## src/rtl/pkt_pkg.sv

```systemverilog
// Shared packet-stage definitions: filter FSM encoding, byte positions and
// the byte-XOR helper used for frame checksums.
package pkt_pkg;

    typedef enum logic [1:0] {
        StIdle = 2'd0,
        StPass = 2'd1,
        StDrop = 2'd2
    } state_e;

    // Message ID lives in byte0 of the first word of a frame.
    localparam int unsigned IdByte = 0;
    // Transmitted checksum lives in byte0 of the last word of a frame.
    localparam int unsigned CsumByte = 0;

    // XOR of the four bytes of a word, optionally leaving out the checksum byte.
    function automatic logic [7:0] xor_bytes(input logic [31:0] word, input logic skip_csum);
        logic [7:0] acc;
        acc = '0;
        for (int i = 0; i < 4; i++) begin
            if (!(skip_csum && (i == int'(CsumByte)))) begin
                acc = acc ^ word[i*8 +: 8];
            end
        end
        return acc;
    endfunction

endpackage

```

## src/rtl/axis_skid_buf.sv

```systemverilog
// Output register plus one-entry skid buffer for a 32-bit AXI-Stream word with
// tlast/tuser. Upstream ready is registered and reflects an empty skid slot.
module axis_skid_buf (
    input  logic        clk,
    input  logic        rst_n,
    input  logic [31:0] in_data,
    input  logic        in_last,
    input  logic        in_user,
    input  logic        in_valid,
    output logic        in_ready,
    output logic [31:0] out_data,
    output logic        out_last,
    output logic        out_user,
    output logic        out_valid,
    input  logic        out_ready
);

    // Entries are packed as {user, last, data}.
    logic [33:0] out_q, out_d;
    logic [33:0] skid_q, skid_d;
    logic        out_valid_q, out_valid_d;
    logic        skid_full_q, skid_full_d;
    logic        ready_q;
    logic        in_fire;
    logic        out_fire;

    assign in_fire  = in_valid & ready_q;
    assign out_fire = out_valid_q & out_ready;

    // Next-state: refill the output register from the skid slot first, else from input.
    always_comb begin
        out_d       = out_q;
        skid_d      = skid_q;
        out_valid_d = out_valid_q;
        skid_full_d = skid_full_q;
        if (skid_full_q) begin
            if (out_fire) begin
                out_d       = skid_q;
                skid_full_d = 1'b0;
            end
        end else if (in_fire) begin
            if (!out_valid_q || out_fire) begin
                out_d       = {in_user, in_last, in_data};
                out_valid_d = 1'b1;
            end else begin
                // Output stalled: park the word that was already in flight.
                skid_d      = {in_user, in_last, in_data};
                skid_full_d = 1'b1;
            end
        end else if (out_fire) begin
            out_valid_d = 1'b0;
        end
    end

    // State registers; ready is held low through reset and rises one clock after.
    always_ff @(posedge clk or negedge rst_n) begin
        if (!rst_n) begin
            out_q       <= '0;
            skid_q      <= '0;
            out_valid_q <= 1'b0;
            skid_full_q <= 1'b0;
            ready_q     <= 1'b0;
        end else begin
            out_q       <= out_d;
            skid_q      <= skid_d;
            out_valid_q <= out_valid_d;
            skid_full_q <= skid_full_d;
            ready_q     <= !skid_full_d;
        end
    end

    assign in_ready  = ready_q;
    assign out_data  = out_q[31:0];
    assign out_last  = out_q[32];
    assign out_user  = out_q[33];
    assign out_valid = out_valid_q;

endmodule

```

## src/rtl/frame_filter.sv

```systemverilog
// Frame filter: selects frames by the message ID in byte0 of the first word,
// checks the per-frame XOR checksum, and keeps saturating frame statistics.
module frame_filter
    import pkt_pkg::*;
#(
    parameter int unsigned CNT_W = 16
) (
    input  logic             clk,
    input  logic             rst_n,
    input  logic [31:0]      s_axis_tdata,
    input  logic             s_axis_tvalid,
    input  logic             s_axis_tlast,
    input  logic             s_axis_tuser,
    output logic             s_axis_tready,
    output logic [31:0]      m_axis_tdata,
    output logic             m_axis_tvalid,
    output logic             m_axis_tlast,
    output logic             m_axis_tuser,
    input  logic             m_axis_tready,
    input  logic             cfg_en,
    input  logic [7:0]       cfg_id,
    input  logic             stat_clr,
    output logic [CNT_W-1:0] stat_pass,
    output logic [CNT_W-1:0] stat_drop,
    output logic [CNT_W-1:0] stat_err
);

    state_e           state_q, state_d;
    logic [7:0]       csum_q, csum_d;
    logic [7:0]       csum_base;
    logic [7:0]       csum_calc;
    logic [CNT_W-1:0] pass_q, drop_q, err_q;
    logic             in_fire;
    logic             pass_sel;
    logic             fwd_user;
    logic             last_fire;
    logic             pass_inc, drop_inc, err_inc;

    assign in_fire   = s_axis_tvalid & s_axis_tready;
    assign last_fire = in_fire & s_axis_tlast;

    // FSM next-state; cfg is only looked at while waiting for a first word.
    always_comb begin
        state_d  = state_q;
        pass_sel = 1'b0;
        case (state_q)
            StIdle: begin
                pass_sel = !cfg_en || (s_axis_tdata[IdByte*8 +: 8] == cfg_id);
                // A single-word frame never leaves IDLE.
                if (in_fire && !s_axis_tlast) begin
                    state_d = pass_sel ? StPass : StDrop;
                end
            end
            StPass: begin
                pass_sel = 1'b1;
                if (last_fire) state_d = StIdle;
            end
            StDrop: begin
                if (last_fire) state_d = StIdle;
            end
            default: state_d = StIdle;
        endcase
    end

    // Running checksum; restarts on each first word and excludes the trailer byte.
    always_comb begin
        csum_base = (state_q == StIdle) ? 8'h00 : csum_q;
        csum_calc = csum_base ^ xor_bytes(s_axis_tdata, 1'b1);
        fwd_user  = s_axis_tlast &
                    ((csum_calc != s_axis_tdata[CsumByte*8 +: 8]) | s_axis_tuser);
        csum_d    = csum_q;
        if (in_fire) begin
            csum_d = s_axis_tlast ? 8'h00 : (csum_base ^ xor_bytes(s_axis_tdata, 1'b0));
        end
    end

    assign pass_inc = last_fire & pass_sel;
    assign drop_inc = last_fire & !pass_sel;
    assign err_inc  = pass_inc & fwd_user;

    // FSM and checksum registers.
    always_ff @(posedge clk or negedge rst_n) begin
        if (!rst_n) begin
            state_q <= StIdle;
            csum_q  <= 8'h00;
        end else begin
            state_q <= state_d;
            csum_q  <= csum_d;
        end
    end

    // Saturating statistics; clear wins over a same-cycle increment.
    always_ff @(posedge clk or negedge rst_n) begin
        if (!rst_n) begin
            pass_q <= '0;
            drop_q <= '0;
            err_q  <= '0;
        end else if (stat_clr) begin
            pass_q <= '0;
            drop_q <= '0;
            err_q  <= '0;
        end else begin
            if (pass_inc && !(&pass_q)) pass_q <= pass_q + CNT_W'(1);
            if (drop_inc && !(&drop_q)) drop_q <= drop_q + CNT_W'(1);
            if (err_inc  && !(&err_q))  err_q  <= err_q + CNT_W'(1);
        end
    end

    assign stat_pass = pass_q;
    assign stat_drop = drop_q;
    assign stat_err  = err_q;

    axis_skid_buf u_out_buf (
        .clk       (clk),
        .rst_n     (rst_n),
        .in_data   (s_axis_tdata),
        .in_last   (s_axis_tlast),
        .in_user   (fwd_user),
        .in_valid  (s_axis_tvalid & pass_sel),
        .in_ready  (s_axis_tready),
        .out_data  (m_axis_tdata),
        .out_last  (m_axis_tlast),
        .out_user  (m_axis_tuser),
        .out_valid (m_axis_tvalid),
        .out_ready (m_axis_tready)
    );

endmodule

```

## config.mk

```make
export PLATFORM = asap7
export DESIGN_NAME = frame_filter
export DESIGN_NICKNAME = d
export VERILOG_FILES = /design/src/rtl/pkt_pkg.sv /design/src/rtl/axis_skid_buf.sv /design/src/rtl/frame_filter.sv
export SDC_FILE = /design/constraint.sdc
export NUM_CORES = 1
export LEC_CHECK = 0
export ABC_AREA = 1
export BUFFER_PORTS_ARGS = -buffer_cell BUFx2_ASAP7_75t_R
export CAP_MARGIN = 30
export CORE_ASPECT_RATIO = 0.6
export CORE_MARGIN = 2
export CORE_UTILIZATION = 50
export CORNER = WC
export DETAILED_ROUTE_END_ITERATION = 8
export GPL_ROUTABILITY_DRIVEN = 0
export PLACE_DENSITY = 0.73
export SETUP_SLACK_MARGIN = 50.0
export SLEW_MARGIN = 20
export SYNTH_ARGS = -nofsm -noshare
export SYNTH_HDL_FRONTEND = slang
export SYNTH_SLANG_ARGS = --single-unit
```

## constraint.sdc

```tcl
# times in ps, capacitances in fF
create_clock -name clk -period 810 [get_ports clk]
set_clock_uncertainty 15 [all_clocks]
set_input_delay 121.5 -clock clk [delete_from_list [all_inputs] [get_ports clk]]
set_output_delay 121.5 -clock clk [all_outputs]
set_load 0.5 [all_outputs]
```

==> results.rst, run 1 <==
.. list-table::
   :header-rows: 1

   * - Metric
     - Value
   * - Largest driver fanout on the critical path
     - 13
   * - Global-route wire length before repair
     - 3940 um
   * - Switching power summed over all nets
     - 0.221 mW
   * - Routed length per placed instance
     - 1.99 um
   * - Post-synthesis share of cell area spent on full adders, half adders and majority gates
     - 0%
   * - Cell Rows
     - 43
   * - Quantity of I/O buffers inserted on ports
     - 131
   * - Overall routing resource usage
     - 7.86%
   * - Number of global-route vias before repair
     - 7,543
   * - Resized cells post-CTS
     - 0
   * - PnR worst setup slack
     - approximately 170 ps
   * - Total Nets Final
     - 1,181
   * - Grt total ovfl
     - 0
   * - Count of routing violations after the opening detailed-route iteration
     - 213
   * - Number of sinks driven by the clock tree
     - 129
   * - Estimated wirelength of the detail-placed design
     - roughly 1900 um
   * - Finished Cell Area
     - between 100 and 150 um^2
   * - Pint
     - between 0.3 and 0.4 mW
   * - H-tree depth
     - 4
   * - Detail Route Antenna Nets
     - 0
   * - Number of hold-slack violations in the final timing report
     - 0
   * - M2 usage
     - just under 20%
   * - Share of cells above drive strength 1
     - 28.1%
   * - Cell count of the worst reg-to-reg path
     - 12
   * - Final total negative setup slack
     - 0 ps
   * - Maximum number of pins on one net before global-route repair
     - 74
   * - Post-CTS Repair Setup Buffers
     - 0
   * - Clock buffer count from CTS
     - 17
   * - Startpoint Class
     - flip-flop
   * - Minimum clock period after layout
     - roughly 640 ps
   * - Clock Root Buffer
     - BUFx4
   * - Switching Fraction
     - a little over a third
   * - Path type of the worst setup path
     - flip-flop to flip-flop
   * - Deepest clock path buffer count
     - 2
   * - Class of the tightest hold or removal check
     - input port to asynchronous set/reset pin
   * - Required time at the endpoint of the critical path
     - between 800 and 900 ps
   * - Tcrit/Tclk final
     - about 80%
   * - Floorplan die width
     - ~24 um
   * - CP Capture Type
     - flip-flop
   * - Clock share of power
     - 25.8%
   * - Grt M3 use
     - 13.3%
   * - Peak VDD IR
     - 3020 uV
   * - Simple-gate area share of the yosys netlist
     - 26.7%
   * - Diode insertion count for antenna repair
     - 0
   * - Total instance count after detailed placement
     - 1,197
   * - Cell count after synthesis
     - 872
   * - Leakage
     - 1440 nW
   * - Overall die area
     - 384 um^2
   * - Via density
     - 6.66
   * - Number of warnings printed during yosys synthesis
     - 1
   * - Number of max-cap violations
     - 0
   * - TritonRoute pass-1 iters
     - 4
   * - Starting density of the core
     - 51.9%
   * - TritonCTS clock tree
     - done
   * - Mean Syn Cell Area
     - 0.138 um^2
   * - Portion of total power attributed to combinational logic
     - 37.0%
   * - Clock latency at the later pin of the worst-skew pair
     - 124 ps
   * - Final non-filler cell total
     - 1,232
   * - Distinct cell type count of the synthesized netlist
     - 38
   * - Max transition margin
     - between 30% and 40%
   * - Achievable frequency
     - around 1600 MHz
   * - Register bit total from synthesis
     - 129
   * - Synthesized-area fraction occupied by xor and xnor cells
     - just over 7%
   * - Filler instances
     - 1,283
   * - Final routed wirelength across all metal layers
     - 2450 um
   * - Count of final setup violators
     - 0
   * - DRC violations left
     - 0
   * - Busiest layer in global routing
     - M2
   * - Layout area overhead
     - 18.0%
   * - Cell area reported after detailed placement
     - 136 um^2
   * - Power Total
     - 0.618 mW
   * - Die height
     - 16.0 um
   * - Setup repair after global routing missed its margin
     - no
   * - Proportion of synthesized chip area in sequential cells
     - 40.7%
   * - Placeable Area
     - 231 um^2
   * - Worst path arrival time
     - about 720 ps
   * - Transition at the pin with the smallest max-transition slack
     - 222 ps
   * - Reg clk slew, reported paths
     - 22 ps
   * - Pre-CTS setup slack
     - 151 ps
   * - Slew Viols, Final
     - 0
   * - Summed instance area of the synthesized netlist
     - 120 um^2
   * - Largest family of logic cells by synthesized area
     - simple AND/OR/NAND/NOR gates
   * - Total via count after detailed routing
     - around 8,200
   * - Number of primary I/O pins
     - 132
   * - Status
     - finished clean
   * - Fraction of the mapped netlist area in compound gates
     - 18.1%
   * - Grt M4 use
     - 3.59%
   * - Proportion of power drawn by flip-flops and latches
     - 37.2%
   * - Ratio of total power to cell area
     - 4360 nW/um^2
-- registers in the layout, indices dropped and copies added, names as in the netlist, 2 cells and up --
register          count
stat_err             16
stat_drop            16
csum_q                8
stat_pass            16
u_out_buf.out_q      34
state_q               2
u_out_buf.skid_q     34
-- Yosys cell counts, drive strengths merged --
master     instances  area (um^2)
OA211              1        0.117
INV              126         5.69
AO22               6        0.787
AOI21             40         4.67
XNOR2             17         2.76
NOR2             119         10.9
NOR3               1        0.160
OA21               8        0.816
NAND3              7         1.12
AND5               1        0.117
NAND2            134         13.5
DFFASRHQN        129         48.9
TIEHI              1       0.0437
AND3              23         2.04
OAI21             56         6.53
OR4                1        0.102
AO21              73         6.39
BUF               31         2.97
OR2                4        0.350
OR3               10        0.875
AOI22              1        0.146
AOI211             7         1.22
AND2              31         2.89
AO32               2        0.233
XOR2              37         5.93
OAI22              6        0.875
-- per-stage QoR --
stage	hold slack, ps	utilization [%]
after floorplan	64.0	-
after global placement	66.8	58.8
final	8.15	61.3
after global routing	7.66	61.3
after CTS	0.174	61.1
after detailed placement	67.6	58.8
-- power groups by stage --
stage	Combinational (mW)	Sequential (mW)	Clock [mW]
2_1_floorplan	0.185	0.228	0
3_3_place_gp	0.227	0.232	0
3_5_place_dp	0.230	0.232	0
4_1_cts	0.230	0.230	0.161
5_1_grt	0.245	0.234	0.167
6_report	0.229	0.230	0.160
-- worst max-delay path, cell delays in order, from the launching register on --
cell,delay (ps)
DFFASRHQNx1,122
NAND2x2,53
AND2x2,47
INVx1,16
AOI21x1,21
NOR2x1,28
OR2x2,41
NOR2x1,27
AOI21x1,41
AOI21x1,24
BUFx2,109
NAND2x1,34
NAND2x1,23
-- per-layer routing --
layer	wire, um	vias to the layer above
M1	-	3131
M2	1030	4532
M3	1050	434
M4	281	101
M5	100	2
M6	0	0
M7	0	-
-- final cells by class --
cell class	instances	area, um^2	share of cell area, %
tie	129	5.64	3.98
sequential	129	48.9	34.5
tap	86	2.51	1.77
inverter	126	5.69	4.01
timing repair buffer	145	11.1	7.82
clock inverter	6	0.481	0.340
clock buffer	26	4.93	3.48
multi-input combinational	585	62.5	44.1
-- cells by family (layout without fill, tap and decap cells) --
group	after synthesis	count (layout)
AND/OR/NAND/NOR	331	331
AO/OA/AOI/OAI	200	200
buffers and inverters	157	303
flip-flops	129	129
XOR/XNOR	54	54
other	1	129
-- final timing paths --
kind	from	end	slack (ps)
worst max-delay path	state_q[0]	stat_err[2]	166
worst min-delay path	rst_n	stat_pass[2]	8
worst max register to register	state_q[0]	stat_err[2]	166
worst min register to register	u_out_buf.out_q[18]	u_out_buf.out_q[18]	67
max in group asynchronous	rst_n	stat_drop[1]	592
min in group clk	s_axis_tdata[21]	u_out_buf.skid_q[21]	18
-- cell usage in the layout (no fill, tap or decap), types with 3 or more instances in the layout --
master       count
OR3x1           10
AO21x1          73
NOR2x2           8
NAND2x2         30
OAI21x1         56
BUFx10          19
AND2x2          28
BUFx6f           5
OAI22x1          6
NAND3x1          7
AOI211x1         7
AOI21x1         40
BUFx5            3
INVx3            4
OA21x2           8
AND3x1          21
XOR2x2          37
XNOR2x2         15
AND2x4           3
INVx4            4
AO22x1           6
DFFASRHQNx1    129
NAND2x1        104
INVx2            7
OR2x2            4
BUFx8            5
INVx1          117
BUFx2          137
TIEHIx1        129
NOR2x1         111
-- timing repair --
item | in CTS | in global routing
hold endpoints to repair | 0 | 1
endpoints found under the setup margin | 0 | 0
hold buffers | 0 | 1
No activity file was read; power rests on OpenSTA's default activity.
==> run 2: changes to the inputs <==
--- a/config.mk
+++ b/config.mk
@@ -14,7 +14,7 @@
 export CORNER = WC
 export DETAILED_ROUTE_END_ITERATION = 8
 export GPL_ROUTABILITY_DRIVEN = 0
-export PLACE_DENSITY = 0.73
+export PLACE_DENSITY = 0.76
 export SETUP_SLACK_MARGIN = 50.0
 export SLEW_MARGIN = 20
 export SYNTH_ARGS = -nofsm -noshare
==> constraint.sdc (replaced) <==
# times in ps, capacitances in fF
create_clock -name clk -period 565 [get_ports clk]
set_clock_uncertainty 15 [all_clocks]
set_input_delay 84.75 -clock clk [delete_from_list [all_inputs] [get_ports clk]]
set_output_delay 84.75 -clock clk [all_outputs]
set_load 0.5 [all_outputs]
==> run 2 against run 1 <==
Cell count up 5.2%. Register-to-register slack worse by 120 ps. Clock-buffer cell count up 1. Clock power up 41%. Maximum frequency up 23%. Sequential power up 43%. Total power up 47%. Die area unchanged. Critical endpoint is now stat_err[4]. Largest cell class unchanged.
==> results.rst, run 2 (same netlist as run 1, synthesis figures left out) <==
.. list-table::
   :header-rows: 1

   * - Metric
     - Value
   * - Registers with the most flip-flops
     - u_out_buf.out_q (34), u_out_buf.skid_q (34) (unchanged)
   * - PnR worst setup slack
     - 41.9 ps (was 166 ps)
   * - Grt total ovfl
     - 0 (unchanged)
   * - Ratio of total power to cell area
     - 6130 nW/um^2 (was 4360 nW/um^2)
   * - Tcrit/Tclk final
     - 92.6% (was 79.6%)
   * - Hold Crit Start
     - s_axis_tvalid
   * - Startpoint Class
     - flip-flop (unchanged)
   * - Detail Route Antenna Nets
     - 0 (unchanged)
   * - Number of global-route vias before repair
     - 7,885 (was 7,543)
   * - Clock Root Buffer
     - BUFx4 (unchanged)
   * - Quantity of I/O buffers inserted on ports
     - 131 (unchanged)
   * - Via density
     - 6.64 (was 6.66)
   * - Register-to-register path setup slack
     - 42 ps (was 166 ps)
   * - Number of primary I/O pins
     - 132 (unchanged)
   * - Sink of the worst hold path
     - csum_q[2]
   * - Class of the tightest hold or removal check
     - input port to flip-flop (was input port to asynchronous set/reset pin)
   * - Starting density of the core
     - 51.9% (unchanged)
   * - Clock latency at the later pin of the worst-skew pair
     - 124 ps (about the same)
   * - Slew Viols, Final
     - 0 (unchanged)
   * - Filler instances
     - 1,252 (was 1,283)
   * - Highest-count cells in the layout ignoring fill and taps
     - 195 x BUFx2, 129 x DFFASRHQNx1, 129 x TIEHIx1 (was 137 x BUFx2, 129 x DFFASRHQNx1, 129 x TIEHIx1)
   * - Capture instance of the worst register-to-register path
     - stat_err[4] (was stat_err[2])
   * - Achievable frequency
     - 1910 MHz (was 1550 MHz)
   * - Critical path, cell by cell
     - NAND2x2 -> AND2x4 -> INVx1 -> AOI21x1 -> NOR2x1 -> OR2x2 -> NOR2x1 -> AOI21x1 -> AOI21x1 -> BUFx10 -> NAND2x2 -> NAND2x2 (was NAND2x2 -> AND2x2 -> INVx1 -> AOI21x1 -> NOR2x1 -> OR2x2 -> NOR2x1 -> AOI21x1 -> AOI21x1 -> BUFx2 -> NAND2x1 -> NAND2x1)
   * - TritonCTS clock tree
     - done (unchanged)
   * - Cell depth of the worst min-delay path
     - 4
   * - Clock buffer count from CTS
     - 17 (unchanged)
   * - Count of final setup violators
     - 0 (unchanged)
   * - H-tree depth
     - 4 (unchanged)
   * - Minimum clock period after layout
     - 523 ps (was 644 ps)
   * - Final total negative setup slack
     - 0 ps (unchanged)
   * - Deepest clock path buffer count
     - 2 (unchanged)
   * - Leakage
     - 1560 nW (was 1440 nW)
   * - Required time at the endpoint of the critical path
     - 639 ps (was 884 ps)
   * - Maximum number of pins on one net before global-route repair
     - 65 (was 74)
   * - Routed length per placed instance
     - 1.98 um (was 1.99 um)
   * - Multi-input gate area in the final layout
     - 63.5 um^2 (was 62.5 um^2)
   * - Number of hold-slack violations in the final timing report
     - 0 (unchanged)
   * - Die height
     - 16.0 um (unchanged)
   * - Cell count of the worst reg-to-reg path
     - 12 (unchanged)
   * - Global-route wire length before repair
     - 4080 um (was 3940 um)
   * - Placeable Area
     - 231 um^2 (unchanged)
   * - TritonRoute pass-1 iters
     - 4 (unchanged)
   * - Floorplan die width
     - 24.0 um (unchanged)
   * - Layout area overhead
     - 23.4% (was 18.0%)
   * - Max transition margin
     - 26.3% (was 30.7%)
   * - Status
     - finished clean (unchanged)
   * - Estimated wirelength of the detail-placed design
     - 1970 um (was 1910 um)
   * - Number of max-cap violations
     - 0 (unchanged)
   * - Most common cell after layout, fill and taps aside
     - BUFx2 (unchanged)
   * - Worst path arrival time
     - 597 ps (was 718 ps)
   * - Final routed wirelength across all metal layers
     - 2570 um (was 2450 um)
   * - Largest driver fanout on the critical path
     - 7 (was 13)
   * - Share of cells above drive strength 1
     - 33.2% (was 28.1%)
   * - Number of sinks driven by the clock tree
     - 129 (unchanged)
   * - DRC violations left
     - 0 (unchanged)
   * - Library cell contributing the largest single delay on the critical path
     - DFFASRHQNx1 (unchanged)
   * - CP Capture Type
     - flip-flop (unchanged)
   * - Cell Rows
     - 43 (unchanged)
   * - Total via count after detailed routing
     - 8,602 (was 8,200)
   * - Peak VDD IR
     - 4270 uV (was 3020 uV)
   * - Reg clk slew, reported paths
     - 21 ps (was 22 ps)
   * - Diode insertion count for antenna repair
     - 0 (unchanged)
   * - Total Nets Final
     - 1,248 (was 1,181)
   * - Count of routing violations after the opening detailed-route iteration
     - 228 (was 213)
   * - Critical path's largest stage delay
     - 106 ps (was 122 ps)
   * - Overall routing resource usage
     - 8.13% (was 7.86%)
   * - Worst reg2reg startpoint
     - state_q[0] (unchanged)
   * - Transition at the pin with the smallest max-transition slack
     - 236 ps (was 222 ps)
   * - Path type of the worst setup path
     - flip-flop to flip-flop (unchanged)
   * - Setup repair after global routing missed its margin
     - yes (was no)
   * - Overall die area
     - 384 um^2 (unchanged)
   * - Pre-CTS setup slack
     - 3.79 ps (was 151 ps)
   * - Register area
     - 48.9 um^2 (unchanged)
-- run 2: cell types whose count changed in the layout (fill, tap and decap cells not counted), moves of 2 or more --
cell | previous run | this run
BUFx2 | 137 | 195
NAND2x1 | 104 | 94
NAND2x2 | 30 | 40
BUFx10 | 19 | 24
BUFx6f | 5 | 9
INVx1 | 117 | 113
AND2x2 | 28 | 25
AND2x4 | 3 | 6
INVx2 | 7 | 10
INVx4 | 4 | 1
BUFx3 | 1 | 3
BUFx8 | 5 | 3
-- run 2: timing repair --
action                     CTS  global route
gates cloned                 2             1
hold buffers                29             1
setup endpoints to repair   24            30
hold endpoints to repair    87            13
pin swaps                   13            13
setup buffers               12             6
resized for setup           16            11
-- run 2: worst max-delay path by stage --
stage / startpoint / end / depth (start not counted)
6_report: state_q[0] / stat_err[4] / 12
5_1_grt: state_q[0] / stat_err[4] / 12
4_1_cts: state_q[0] / stat_err[5] / 13
3_5_place_dp: s_axis_tdata[5] / u_out_buf.out_q[0] / 12
3_3_place_gp: s_axis_tdata[1] / stat_err[14] / 13
2_1_floorplan: state_q[0] / stat_err[9] / 12
-- run 2: area by class of cell --
type / instances / area share (%)
Multi-Input combinational cell: 585 / 42.8
Sequential cell: 129 / 33.0
Timing Repair Buffer: 212 / 11.3
Inverter: 126 / 3.89
Tie cell: 129 / 3.81
Clock buffer: 27 / 3.41
Tap cell: 86 / 1.69
Clock inverter: 2 / 0.0984
-- run 2: where the power goes --
part	internal, mW	switching [mW]	total, mW
clock network	0.144	0.0822	0.226
registers	0.276	0.0515	0.328
logic	0.165	0.189	0.355
-- run 2: stage by stage --
step | std cells | hold WS [ps] | cell area [um^2] | util (%) | power (mW)
finish | 1296 | 9.42 | 148 | 64.1 | 0.909
CTS | 1288 | 0.880 | 147 | 63.7 | 0.908
global route | 1296 | 1.58 | 148 | 64.1 | 0.946
global placement | 1216 | 66.8 | 138 | 59.8 | 0.664
detailed placement | 1216 | 67.0 | 138 | 59.8 | 0.669
floorplan | 1000 | 41.5 | 126 | - | 0.592
-- run 2: critical path: cells and delay by family (launching register included) --
family,cells,cell delay [ps]
AOI/OAI and AO/OA,3,85
buffers and inverters,2,73
DFF,1,106
and+or+nand+nor,7,205
-- run 2: per-layer routing --
| metal | track usage, % | wire (um) |
|---|---|---|
| M5 | 2.26 | 94 |
| M7 | 0 | 0 |
| M4 | 2.94 | 285 |
| M3 | 14.8 | 1160 |
| M6 | 0 | 0 |
| M2 | 19.9 | 1030 |
==> run 3: changes to the inputs <==
--- a/config.mk
+++ b/config.mk
@@ -6,17 +6,21 @@
 export NUM_CORES = 1
 export LEC_CHECK = 0
 export ABC_AREA = 1
-export BUFFER_PORTS_ARGS = -buffer_cell BUFx2_ASAP7_75t_R
 export CAP_MARGIN = 30
+export CELL_PAD_IN_SITES_DETAIL_PLACEMENT = 1
+export CELL_PAD_IN_SITES_GLOBAL_PLACEMENT = 1
 export CORE_ASPECT_RATIO = 0.6
 export CORE_MARGIN = 2
-export CORE_UTILIZATION = 50
+export CORE_UTILIZATION = 46
 export CORNER = WC
 export DETAILED_ROUTE_END_ITERATION = 8
+export DONT_BUFFER_PORTS = 1
 export GPL_ROUTABILITY_DRIVEN = 0
-export PLACE_DENSITY = 0.76
+export PLACE_DENSITY = 0.79
 export SETUP_SLACK_MARGIN = 50.0
 export SLEW_MARGIN = 20
 export SYNTH_ARGS = -nofsm -noshare
 export SYNTH_HDL_FRONTEND = slang
+export SYNTH_HIERARCHICAL = 1
+export SYNTH_MINIMUM_KEEP_SIZE = 0
 export SYNTH_SLANG_ARGS = --single-unit
==> run 3 against run 2 <==
The run now ends with negative hold slack unresolved. Global-route usage up 0.76 points. Via count up 6.0%. Combinational power up 19%. Clock power about the same. Maximum frequency up 2.2%. Setup slack better by 11 ps. Total power up 5.7%. Non-clock buffer count down 54. Synthesized cell count up 4.4%. Largest cell class unchanged. First-iteration DRC count down 21%.
==> results.rst, run 3 <==
.. list-table::
   :header-rows: 1

   * - Metric
     - Value
   * - Cell depth of the worst min-delay path
     - 1 (was 4)
   * - Final routed wirelength across all metal layers
     - 3170 um (was 2570 um)
   * - Via density
     - 7.13 (was 6.64)
   * - Portion of total power attributed to combinational logic
     - 43.8% (was 39.1%)
   * - M4 WL
     - 334 um (was 285 um)
   * - Mean Syn Cell Area
     - 0.137 um^2 (was 0.138 um^2)
   * - Prevailing post-synth register cell
     - DFFASRHQNx1 (unchanged)
   * - Status
     - finished, violations left (was finished clean)
   * - Proportion of power drawn by flip-flops and latches
     - 33.0% (was 36.0%)
   * - Synth cell count leaders
     - 141 x NAND2x1, 132 x INVx1, 130 x OAI21x1, 129 x DFFASRHQNx1, 51 x NOR2x1 (was 129 x DFFASRHQNx1, 117 x INVx1, 111 x NOR2x1, 104 x NAND2x1, 73 x AO21x1)
   * - Switching power summed over all nets
     - 0.385 mW (was 0.323 mW)
   * - Share of synthesized flip-flops with an asynchronous set or reset
     - 100% (unchanged)
   * - Tcrit/Tclk final
     - 90.6% (was 92.6%)
   * - Estimated wirelength of the detail-placed design
     - 2230 um (was 1970 um)
   * - DRC violations left
     - 0 (unchanged)
   * - Hold Crit Start
     - stat_clr (was s_axis_tvalid)
   * - Highest-count cells in the layout ignoring fill and taps
     - 137 x NAND2x1, 135 x BUFx2, 131 x INVx1 (was 195 x BUFx2, 129 x DFFASRHQNx1, 129 x TIEHIx1)
   * - Cell count of the worst reg-to-reg path
     - 10 (was 12)
   * - Overall die area
     - 422 um^2 (was 384 um^2)
   * - H-tree depth
     - 4 (unchanged)
   * - Cell count after synthesis
     - 910 (was 872)
   * - PnR worst setup slack
     - 53.2 ps (was 41.9 ps)
   * - Clock latency at the later pin of the worst-skew pair
     - 127 ps (was 124 ps)
   * - CP Launch Point
     - state_q[0] (unchanged)
   * - Ratio of total power to cell area
     - 6500 nW/um^2 (was 6130 nW/um^2)
   * - Floorplan die width
     - 25.2 um (was 24.0 um)
   * - Number of hold-slack violations in the final timing report
     - 31 (was 0)
   * - Largest driver fanout on the critical path
     - 5 (was 7)
   * - Global-route wire length before repair
     - 4700 um (was 4080 um)
   * - Register-to-register path setup slack
     - 53 ps (was 42 ps)
   * - Clock buffer count from CTS
     - 17 (unchanged)
   * - Detail Route Antenna Nets
     - 0 (unchanged)
   * - Area fraction of the dominant cell type after synthesis
     - 39.3% (was 40.7%)
   * - Achievable frequency
     - 1950 MHz (was 1910 MHz)
   * - Worst path arrival time
     - 592 ps (was 597 ps)
   * - Die height
     - 16.7 um (was 16.0 um)
   * - Worst reg2reg startpoint
     - state_q[0] (unchanged)
   * - Summed instance area of the synthesized netlist
     - 124 um^2 (was 120 um^2)
   * - Overall routing resource usage
     - 8.88% (was 8.13%)
   * - Reg clk slew, reported paths
     - 23 ps (was 21 ps)
   * - Path type of the worst setup path
     - flip-flop to flip-flop (unchanged)
   * - Most repeated cell in the gate-level netlist after synthesis
     - NAND2x1 (was DFFASRHQNx1)
   * - Number of sinks driven by the clock tree
     - 129 (unchanged)
   * - Switching Fraction
     - 40.0% (was 35.5%)
   * - Starting density of the core
     - 47.3% (was 51.9%)
   * - Clock Root Buffer
     - BUFx4 (unchanged)
   * - Setup repair after global routing missed its margin
     - yes (unchanged)
   * - Routed length on M2
     - 1230 um (was 1030 um)
   * - TritonRoute pass-1 iters
     - 3 (was 4)
   * - Slew Viols, Final
     - 0 (unchanged)
   * - TritonCTS clock tree
     - done (unchanged)
   * - Cell taking the most area after synthesis
     - DFFASRHQNx1 (unchanged)
   * - Most common cell after layout, fill and taps aside
     - NAND2x1 (was BUFx2)
   * - Count of routing violations after the opening detailed-route iteration
     - 179 (was 228)
   * - Routed length per placed instance
     - 2.47 um (was 1.98 um)
   * - Filler instances
     - 1,889 (was 1,252)
   * - Layout area overhead
     - 19.0% (was 23.4%)
   * - Pint
     - 0.575 mW (was 0.585 mW)
   * - Worst hold-check slack
     - -63.5 ps (was 9.42 ps)
   * - Deepest clock path buffer count
     - 2 (unchanged)
   * - Pre-CTS setup slack
     - 28.1 ps (was 3.79 ps)
   * - Class of the tightest hold or removal check
     - input port to flip-flop (unchanged)
   * - CP Capture Type
     - flip-flop (unchanged)
   * - Critical path, cell by cell
     - NAND2x2 -> AND2x4 -> XOR2x1 -> XOR2x2 -> NAND3x2 -> OAI21x1 -> OAI21x1 -> BUFx6f -> NAND2x1 -> NAND2x1 (was NAND2x2 -> AND2x4 -> INVx1 -> AOI21x1 -> NOR2x1 -> OR2x2 -> NOR2x1 -> AOI21x1 -> AOI21x1 -> BUFx10 -> NAND2x2 -> NAND2x2)
   * - Share of cells above drive strength 1
     - 29.5% (was 33.2%)
   * - Number of primary I/O pins
     - 132 (unchanged)
   * - Quantity of I/O buffers inserted on ports
     - 0 (was 131)
   * - Maximum number of pins on one net before global-route repair
     - 130 (was 65)
   * - Total via count after detailed routing
     - 9,122 (was 8,602)
   * - Fin util
     - 56.3% (was 64.1%)
   * - Main area contributors after synthesis
     - DFFASRHQNx1 39%, OAI21x1 12%, NAND2x1 9.9%, INVx1 4.6%, AOI21x1 4.0% (was DFFASRHQNx1 41%, NOR2x1 8.1%, NAND2x1 7.6%, OAI21x1 5.4%, AO21x1 5.3%)
   * - Registers with the most flip-flops
     - u_out_buf/out_q (34), u_out_buf/skid_q (34) (was u_out_buf.out_q (34), u_out_buf.skid_q (34))
   * - Startpoint Class
     - flip-flop (unchanged)
   * - Diode insertion count for antenna repair
     - 0 (unchanged)
   * - Capture instance of the worst register-to-register path
     - stat_err[11] (was stat_err[4])
   * - Peak VDD IR
     - 4690 uV (was 4270 uV)
   * - Distinct cell type count of the synthesized netlist
     - 37 (was 38)
   * - Count of final setup violators
     - 0 (unchanged)
   * - Number of warnings printed during yosys synthesis
     - 33 (was 1)
   * - Placeable Area
     - 263 um^2 (was 231 um^2)
   * - Final total negative setup slack
     - 0 ps (unchanged)
   * - Library cell contributing the largest single delay on the critical path
     - DFFASRHQNx1 (unchanged)
   * - Max transition margin
     - 39.4% (was 26.3%)
   * - Total Nets Final
     - 1,223 (was 1,248)
   * - Number of max-cap violations
     - 0 (unchanged)
   * - Leakage
     - 1460 nW (was 1560 nW)
   * - Number of global-route vias before repair
     - 8,260 (was 7,885)
   * - Proportion of synthesized chip area in sequential cells
     - 39.3% (was 40.7%)
   * - Critical path's largest stage delay
     - 115 ps (was 106 ps)
   * - Transition at the pin with the smallest max-transition slack
     - 194 ps (was 236 ps)
   * - Violated checks
     - negative hold slack
   * - Minimum clock period after layout
     - 512 ps (was 523 ps)
   * - Routed wire length on M3
     - 1450 um (was 1160 um)
   * - Cell Rows
     - 46 (was 43)
   * - Clock share of power
     - 23.3% (was 24.9%)
   * - Required time at the endpoint of the critical path
     - 645 ps (was 639 ps)
   * - Register bit total from synthesis
     - 129 (unchanged)
   * - Grt total ovfl
     - 0 (unchanged)
   * - Sink of the worst hold path
     - stat_err[13] (was csum_q[2])
   * - Power Total
     - 0.961 mW (was 0.909 mW)
run 3: kinds of logic after synthesis:
| logic type | after synthesis | share of synthesized area [%] |
|---|---|---|
| AO/OA/AOI/OAI | 248 | 22.7 |
| XOR/XNOR | 52 | 6.74 |
| buffers and inverters | 193 | 8.76 |
| flip-flops | 129 | 39.3 |
| other | 2 | 0.0704 |
| AND/OR/NAND/NOR | 286 | 22.4 |
run 3: layout make-up:
cell class / count / area [um^2] / area share [%]
multi-input combinational: 587 / 65.3 / 44.2
sequential: 129 / 48.9 / 33.1
timing repair buffer: 158 / 13.1 / 8.88
inverter: 153 / 7.01 / 4.74
tie: 129 / 5.64 / 3.81
clock buffer: 22 / 4.30 / 2.91
tap: 92 / 2.68 / 1.81
clock inverter: 10 / 0.889 / 0.601
run 3: metal layers:
layer  global-route usage, %  part of all wire, %  up-vias
M7                         0                    0        -
M6                         0                    0        0
M5                      2.91                  4.9        0
M4                      3.51                   11      133
M3                      16.4                   46      544
M2                      20.7                   39     5170
M1                         -                    -     3275
run 3: stage by stage:
| step | cell area (um^2) | instances |
|---|---|---|
| detailed placement | 131 | 1119 |
| global placement | 131 | 1119 |
| floorplan | 130 | 1037 |
| finish | 148 | 1280 |
| CTS | 145 | 1255 |
| global route | 148 | 1280 |
run 3: what timing repair did:
action                                  CTS  global route
pin swaps                                 4            26
setup buffers                             8             8
endpoints found under the setup margin   24            33
hold buffers                             95            14
cloned                                    1             1
endpoints found under the hold margin   242            73
run 3: critical path: cells and delay by family, from the launching register on:
family                 cells  cell delay [ps]
AND/OR/NAND/NOR            5              166
flip-flops                 1              115
XOR/XNOR                   2               81
AO/OA/AOI/OAI              2               54
buffers and inverters      1               43
run 3: power groups by stage:
stage          clock, mW  sequential (mW)  combinational [mW]
2_1_floorplan          0            0.314               0.344
4_1_cts            0.226            0.317               0.409
3_3_place_gp           0            0.319               0.379
5_1_grt            0.235            0.321               0.444
3_5_place_dp           0            0.321               0.384
6_report           0.224            0.317               0.421
run 3: how the worst max path moves through the flow:
stage,slack (ps),cells after the start,to
after floorplan,36,9,stat_err[0]
after global placement,36,9,stat_drop[0]
after detailed placement,28,10,stat_err[0]
after CTS,50,9,stat_drop[11]
after global routing,37,10,stat_err[0]
final,53,10,stat_err[11]
